===== config.mk =====
export PLATFORM = asap7
export DESIGN_NAME = pos_cell_access_ctrl
export DESIGN_NICKNAME = d
export VERILOG_FILES = /design/src/rtl/pos_cell_pkg.sv /design/src/rtl/pos_cell_tag_pipe.sv /design/src/rtl/pos_cell_access_ctrl.sv
export SDC_FILE = /design/constraint.sdc
export NUM_CORES = 1
export LEC_CHECK = 0
export BUFFER_PORTS_ARGS = -buffer_cell BUFx2_ASAP7_75t_R
export CAP_MARGIN = 20
export CORE_AREA = 0.8 0.8 14 14.2
export CORNER = TC
export CTS_BUF_LIST = BUFx8_ASAP7_75t_R BUFx16f_ASAP7_75t_R
export CTS_CLUSTER_SIZE = 30
export DETAILED_ROUTE_END_ITERATION = 7
export DIE_AREA = 0 0 14.8 15
export GPL_TIMING_DRIVEN = 0
export PLACE_DENSITY_LB_ADDON = 0.12
export SLEW_MARGIN = 20
export SYNTH_ARGS = -nofsm -noshare
export SYNTH_HDL_FRONTEND = slang
export SYNTH_HIERARCHICAL = 1
export SYNTH_MINIMUM_KEEP_SIZE = 0
export SYNTH_SLANG_ARGS = --single-unit

===== constraint.sdc =====
# times in ps, capacitances in fF
create_clock -name clk -period 330 [get_ports clk]
set_clock_uncertainty 15 [all_clocks]
set_input_delay 33 -clock clk [delete_from_list [all_inputs] [get_ports clk]]
set_output_delay 33 -clock clk [all_outputs]
set_load 1 [all_outputs]

===== src/rtl/pos_cell_pkg.sv =====
// pos_cell_pkg
// Definitions shared by the position cell access controller and the
// position cache that sits behind it:
//   cell_state_t    - sequencer states of the access controller
//   COUNT_LSB       - bit position of the particle count inside word 0
//   CNT_WAIT_CYCLES - cycles spent waiting for the count word
//   CELL_RD_LAT     - read latency of the cell RAM (mem_rden -> mem_q)
package pos_cell_pkg;

    typedef enum logic [2:0] {
        ST_IDLE,
        ST_CNT_REQ,
        ST_CNT_WAIT,
        ST_STREAM,
        ST_DRAIN,
        ST_DONE
    } cell_state_t;

    localparam int COUNT_LSB       = 0;
    localparam int CNT_WAIT_CYCLES = 2;
    localparam int CELL_RD_LAT     = 2;

endpackage


===== src/rtl/pos_cell_tag_pipe.sv =====
// pos_cell_tag_pipe
// Delay line that carries {valid, id} alongside an in-flight RAM read so the
// tag emerges in the same cycle as the read data.
// Ports:
//   clk       in   clock
//   rst       in   synchronous active-high clear of every stage
//   in_valid  in   a tagged read is issued this cycle
//   in_id     in   address of that read
//   out_valid out  tag valid in the last stage (aligned with RAM data)
//   out_id    out  id in the last stage
//   pending   out  a valid tag sits in any stage before the last one
module pos_cell_tag_pipe
    import pos_cell_pkg::*;
#(
    parameter int ID_WIDTH = 8,
    parameter int STAGES   = CELL_RD_LAT
) (
    input  logic                clk,
    input  logic                rst,
    input  logic                in_valid,
    input  logic [ID_WIDTH-1:0] in_id,
    output logic                out_valid,
    output logic [ID_WIDTH-1:0] out_id,
    output logic                pending
);

    logic                vld_p [STAGES];
    logic [ID_WIDTH-1:0] id_p  [STAGES];

    // stage 0 takes the issued tag, later stages shift it toward the output
    always_ff @(posedge clk) begin
        if (rst) begin
            for (int i = 0; i < STAGES; i++) begin
                vld_p[i] <= 1'b0;
                id_p[i]  <= '0;
            end
        end else begin
            vld_p[0] <= in_valid;
            id_p[0]  <= in_id;
            for (int i = 1; i < STAGES; i++) begin
                vld_p[i] <= vld_p[i-1];
                id_p[i]  <= id_p[i-1];
            end
        end
    end

    assign out_valid = vld_p[STAGES-1];
    assign out_id    = id_p[STAGES-1];

    // The last stage is excluded: once only it is occupied the pipe will be
    // empty on the next cycle, which lets the drain finish without a bubble.
    always_comb begin
        pending = 1'b0;
        for (int i = 0; i < STAGES - 1; i++) begin
            pending = pending | vld_p[i];
        end
    end

endmodule


===== src/rtl/pos_cell_access_ctrl.sv =====
// pos_cell_access_ctrl
// Sequencer and arbiter for one single-port position cell RAM. On rd_start it
// reads the particle count from address 0, then streams addresses 1..count
// out with their ids. Motion-update writes share the RAM port and win over
// stream reads; they are only held off while the count read is issued.
// Ports:
//   clk, rst                     clock, synchronous active-high reset
//   rd_start                     stream request (accepted in IDLE only)
//   rd_busy, rd_done             stream in progress / completion pulse
//   rd_particle_num              latched, clamped particle count
//   rd_data_valid, rd_data,
//   rd_particle_id               streamed particle word and its address
//   wr_req, wr_addr, wr_data     write-back request, held until wr_gnt
//   wr_gnt                       write performed this cycle
//   mem_address, mem_data,
//   mem_rden, mem_wren, mem_q    cell RAM port
module pos_cell_access_ctrl
    import pos_cell_pkg::*;
#(
    parameter int DATA_WIDTH   = 96,
    parameter int ADDR_WIDTH   = 8,
    parameter int PARTICLE_NUM = 220
) (
    input  logic                  clk,
    input  logic                  rst,
    input  logic                  rd_start,
    output logic                  rd_busy,
    output logic                  rd_done,
    output logic [ADDR_WIDTH-1:0] rd_particle_num,
    output logic                  rd_data_valid,
    output logic [DATA_WIDTH-1:0] rd_data,
    output logic [ADDR_WIDTH-1:0] rd_particle_id,
    input  logic                  wr_req,
    input  logic [ADDR_WIDTH-1:0] wr_addr,
    input  logic [DATA_WIDTH-1:0] wr_data,
    output logic                  wr_gnt,
    output logic [ADDR_WIDTH-1:0] mem_address,
    output logic [DATA_WIDTH-1:0] mem_data,
    output logic                  mem_rden,
    output logic                  mem_wren,
    input  logic [DATA_WIDTH-1:0] mem_q
);

    localparam logic [ADDR_WIDTH-1:0] MAX_COUNT = ADDR_WIDTH'(PARTICLE_NUM - 1);
    localparam int                    WAIT_W    = $clog2(CNT_WAIT_CYCLES + 1);
    localparam logic [WAIT_W-1:0]     WAIT_LAST = WAIT_W'(CNT_WAIT_CYCLES - 1);

    // A corrupt or oversized count must never drive reads past the RAM end.
    function automatic logic [ADDR_WIDTH-1:0] clamp_count(input logic [ADDR_WIDTH-1:0] raw);
        return (raw > MAX_COUNT) ? MAX_COUNT : raw;
    endfunction

    cell_state_t           state;
    logic [WAIT_W-1:0]     wait_cnt;
    logic [ADDR_WIDTH-1:0] ptr;
    logic [ADDR_WIDTH-1:0] count_clamped;
    logic                  cnt_issue;
    logic                  stream_issue;
    logic                  tag_pending;

    assign count_clamped = clamp_count(mem_q[COUNT_LSB +: ADDR_WIDTH]);

    // Arbitration: writes win everywhere except while the count read goes out.
    assign wr_gnt       = wr_req && (state != ST_CNT_REQ);
    assign cnt_issue    = (state == ST_CNT_REQ);
    assign stream_issue = (state == ST_STREAM) && !wr_gnt;

    always_comb begin
        mem_address = '0;
        mem_data    = '0;
        mem_rden    = 1'b0;
        mem_wren    = 1'b0;
        if (wr_gnt) begin
            mem_wren    = 1'b1;
            mem_address = wr_addr;
            mem_data    = wr_data;
        end else if (cnt_issue) begin
            mem_rden    = 1'b1;
        end else if (stream_issue) begin
            mem_rden    = 1'b1;
            mem_address = ptr;
        end
    end

    always_ff @(posedge clk) begin
        if (rst) begin
            state           <= ST_IDLE;
            wait_cnt        <= '0;
            ptr             <= ADDR_WIDTH'(1);
            rd_particle_num <= '0;
            rd_busy         <= 1'b0;
            rd_done         <= 1'b0;
        end else begin
            rd_done <= 1'b0;
            case (state)
                ST_IDLE: begin
                    if (rd_start) begin
                        state   <= ST_CNT_REQ;
                        rd_busy <= 1'b1;
                    end
                end
                ST_CNT_REQ: begin
                    state    <= ST_CNT_WAIT;
                    wait_cnt <= '0;
                end
                ST_CNT_WAIT: begin
                    if (wait_cnt == WAIT_LAST) begin
                        rd_particle_num <= count_clamped;
                        ptr             <= ADDR_WIDTH'(1);
                        state           <= (count_clamped == '0) ? ST_DRAIN : ST_STREAM;
                    end else begin
                        wait_cnt <= wait_cnt + 1'b1;
                    end
                end
                ST_STREAM: begin
                    // a granted write stalls the pointer for this cycle
                    if (stream_issue) begin
                        ptr <= ptr + 1'b1;
                        if (ptr == rd_particle_num) begin
                            state <= ST_DRAIN;
                        end
                    end
                end
                ST_DRAIN: begin
                    if (!tag_pending) begin
                        state   <= ST_DONE;
                        rd_done <= 1'b1;
                    end
                end
                ST_DONE: begin
                    state   <= ST_IDLE;
                    rd_busy <= 1'b0;
                end
                default: begin
                    state <= ST_IDLE;
                end
            endcase
        end
    end

    // Only stream reads are tagged; the count read never reaches rd_data_valid.
    pos_cell_tag_pipe #(
        .ID_WIDTH (ADDR_WIDTH),
        .STAGES   (CELL_RD_LAT)
    ) u_tag_pipe (
        .clk       (clk),
        .rst       (rst),
        .in_valid  (stream_issue),
        .in_id     (ptr),
        .out_valid (rd_data_valid),
        .out_id    (rd_particle_id),
        .pending   (tag_pending)
    );

    assign rd_data = mem_q;

endmodule


==> metrics.md <==
| Metric | Value |
|---|---|
| Non-Filler Instances | 882 |
| M4 WL | 407 µm |
| Maxcap violations | 0 |
| Ant diodes | 0 |
| Critical Path Slowest Stage Cell | OR5x1 |
| Mapped Area | 45.6 µm² |
| Switch Pwr | 0.285 mW |
| Rows | 49 |
| Place WS | -40.5 ps |
| WL/cell | 2.14 µm |
| Layout Nets | 987 |
| Layout cell share with drive strength beyond 1 | 0.691 |
| Commonest cells after routing, fill and taps aside | BUFx2, AND3x1, DFFHQNx1, INVx1, BUFx3 |
| DIE HEIGHT | 15 µm |
| Minimum clock period | 322 ps |
| Hold Crit Class | input pin to register |
| Maximum vdd drop | 2.81 mV |
| Pwr dens | 10,400 nW/µm² |
| WL M2 | 629 µm |
| Routability congestion estimate | 0.607 |
| Post-synthesis register bit count | 41 |
| Iter 0 DRT Violations | 73 |
| Core Footprint | 174 µm² |
| Die width | 14.8 µm |
| Worst rel slew slack | 0.800 |
| HPWL after detailed placement | 1660 µm |
| Fin util | 0.434 |
| Critical Path Sink Type | register |
| Synthesized Nets | 635 |
| Switching Fraction | 0.361 |
| Comb pwr share | 0.638 |
| Dpl cells | 865 |
| Slew Viols, Final | 0 |
| Top Layer Used | M5 |
| Period utilisation layout | 0.974 |
| Drt drc | 0 |
| CP top delay family | simple AND/OR/NAND/NOR gates |
| Vias per inst | 5.90 |
| Ranking of synthesized cells by area | DFFHQNx1, BUFx2, AND3x1 |
| Post-synthesis area per instance | 0.106 µm² |
| Pre-antenna DRT Iters | 3 |
| # port buffers | 336 |
| Grt ovf | 0 |
| DIE AREA | 222 µm² |
| Total global-route track usage | 0.0965 |
| # setup viols final | 0 |
| Vias | 5,207 |
| TritonCTS Sinks | 41 |
| Worst-case clock buffer depth | 2 |
| Area grow syn2layout | 65.7% |
| Status | complete, no violations |
| M3 Routed Length | 681 µm |
| Final hold viol count | 0 |
| Clock Power Share | 0.141 |
| Worst-Skew Late Latency | 49 ps |
| Synth unique cells | 26 |
| Cells after synthesis | 431 |
| Sequential share of the synthesized area | 0.262 |
| First-pass GRT wire length | 2660 µm |
| H-tree lvl count | 2 |
| Largest net degree at the start of global routing | 15 |
| Top-area cell type share of the netlist area | 0.262 |
| CTS Buf Count | 5 |
| Reg power frac | 0.221 |
| Worst slew pin tran | 64.0 ps |
| Yosys warns | 33 |
| CTS Root Cell | BUFx8 |
| Crit path buffers/inverters | 2 |
| Worst-path fanout max | 7 |
| Pleak | 74.4 nW |
| Initial Util | 0.262 |
| Antenna Nets Post-Route | 0 |
| Critical setup path kind | register to register |
| Crit-path max cell delay | 64 ps |
| Int Pwr | 0.504 mW |
| Worst path cell trace | BUFx6f -> BUFx3 -> OR3x1 -> OR5x1 -> OR4x1 -> XNOR2x1 -> AND2x4 |
| CP required | 352 ps |
| Vias in the first global route | 5,138 |
| Largest area contributor in the netlist | DFFHQNx1 |
| Commonest non-fill, non-tap cell in the layout | BUFx2 |
| # IOs | 426 |
| CP Launch Type | register |
| Worst setup slack after layout | 8.49 ps |
| Worst EP arrival | 344 ps |
| DRT Wirelength | 1890 µm |
| Clock Pin Slew Worst Setup and Hold Paths | 19 ps |
| Max Clk Rate | 3110 MHz |
| CTS tree | built |
| RSZ-0062 raised after global routing | true |
-- flip-flops by register name, indices dropped and copies added, names as in the netlist --
signal / cells
ptr: 8
rd_busy: 1
rd_done: 1
rd_particle_num: 8
state: 3
u_tag_pipe/id_p: 16
u_tag_pipe/vld_p: 2
wait_cnt: 2
-- synthesized netlist by cell type, drive strengths merged --
master    n
OA211    10
OAI21     3
BUF     133
OR2       5
DFFHQN   41
AO21      7
OR4       3
AOI211    1
AND2     19
AOI22     1
XNOR2    13
OR3      11
INV      39
OR5       2
OA21      6
AND3    107
NAND2     6
AND4      3
AO32      8
OA31      1
NOR2     12
-- power by group through the flow --
stage / Sequential [mW] / Clock, mW / Combinational [mW]
after floorplan: 0.179 / 0 / 0.285
after global placement: 0.180 / 0 / 0.451
after detailed placement: 0.181 / 0 / 0.453
after CTS: 0.174 / 0.114 / 0.492
after global routing: 0.175 / 0.118 / 0.528
final: 0.174 / 0.112 / 0.503
-- path summary, 6_finish.rpt --
kind / startpoint / to / slack [ps] / cells after the start
max reg2reg: state[1]$_SDFFE_PP0P_ / ptr[7]$_SDFFE_PP0P_ / 8 / 7
max: state[1]$_SDFFE_PP0P_ / ptr[7]$_SDFFE_PP0P_ / 8 / 7
min: mem_q[6] / rd_particle_num[6]$_SDFFE_PP0P_ / 6 / 2
min reg2reg: u_tag_pipe/id_p[0][1]$_SDFF_PP0_ / u_tag_pipe/id_p[0][9]$_SDFF_PP0_ / 32 / 1
-- cell type report --
| type | count | area (µm²) |
|---|---|---|
| plain buffers | 132 | 10.4 |
| flip-flops and latches | 41 | 12.0 |
| fillers | 986 | 98.8 |
| repair buffers | 346 | 25.6 |
| clock buffers | 5 | 0.875 |
| well taps | 98 | 2.86 |
| inverters | 39 | 1.88 |
| multi-input cells | 218 | 21.8 |
| clock inverters | 3 | 0.262 |
-- per-layer routing --
metal | up-vias | track usage
M4 | 205 | 0.0889
M6 | 0 | 0
M3 | 591 | 0.155
M5 | 0 | 0.0467
M2 | 2389 | 0.193
M7 | - | 0
M1 | 2022 | -
-- metrics by stage --
step / TNS, ps / power, mW / instance area, µm² / hold slack (ps)
2_1_floorplan: 0 / 0.465 / 45.6 / 13.7
3_3_place_gp: -620 / 0.632 / 72.9 / 33.5
3_5_place_dp: -776 / 0.633 / 72.9 / 33.5
4_1_cts: -7.96 / 0.779 / 75.1 / 5.96
5_1_grt: -0.833 / 0.820 / 75.6 / 5.77
6_report: 0 / 0.789 / 75.6 / 6.15
-- what timing repair did --
item,CTS,global route
setup endpoints to repair,107,89
hold buffers,1,0
pin swaps,1,1
endpoints found under the hold margin,2,0
setup buffers,5,4
resized for setup,20,5
gates cloned,0,0
-- kinds of logic after synthesis --
group                     Yosys count  share of synthesized area
AOI/OAI and AO/OA                  37                     0.0924
and+or+nand+nor                   168                      0.338
DFF                                41                      0.262
buffers and inverters             172                      0.261
xor gates and xnor gates           13                     0.0464
No activity file was read; power rests on OpenSTA's default activity.
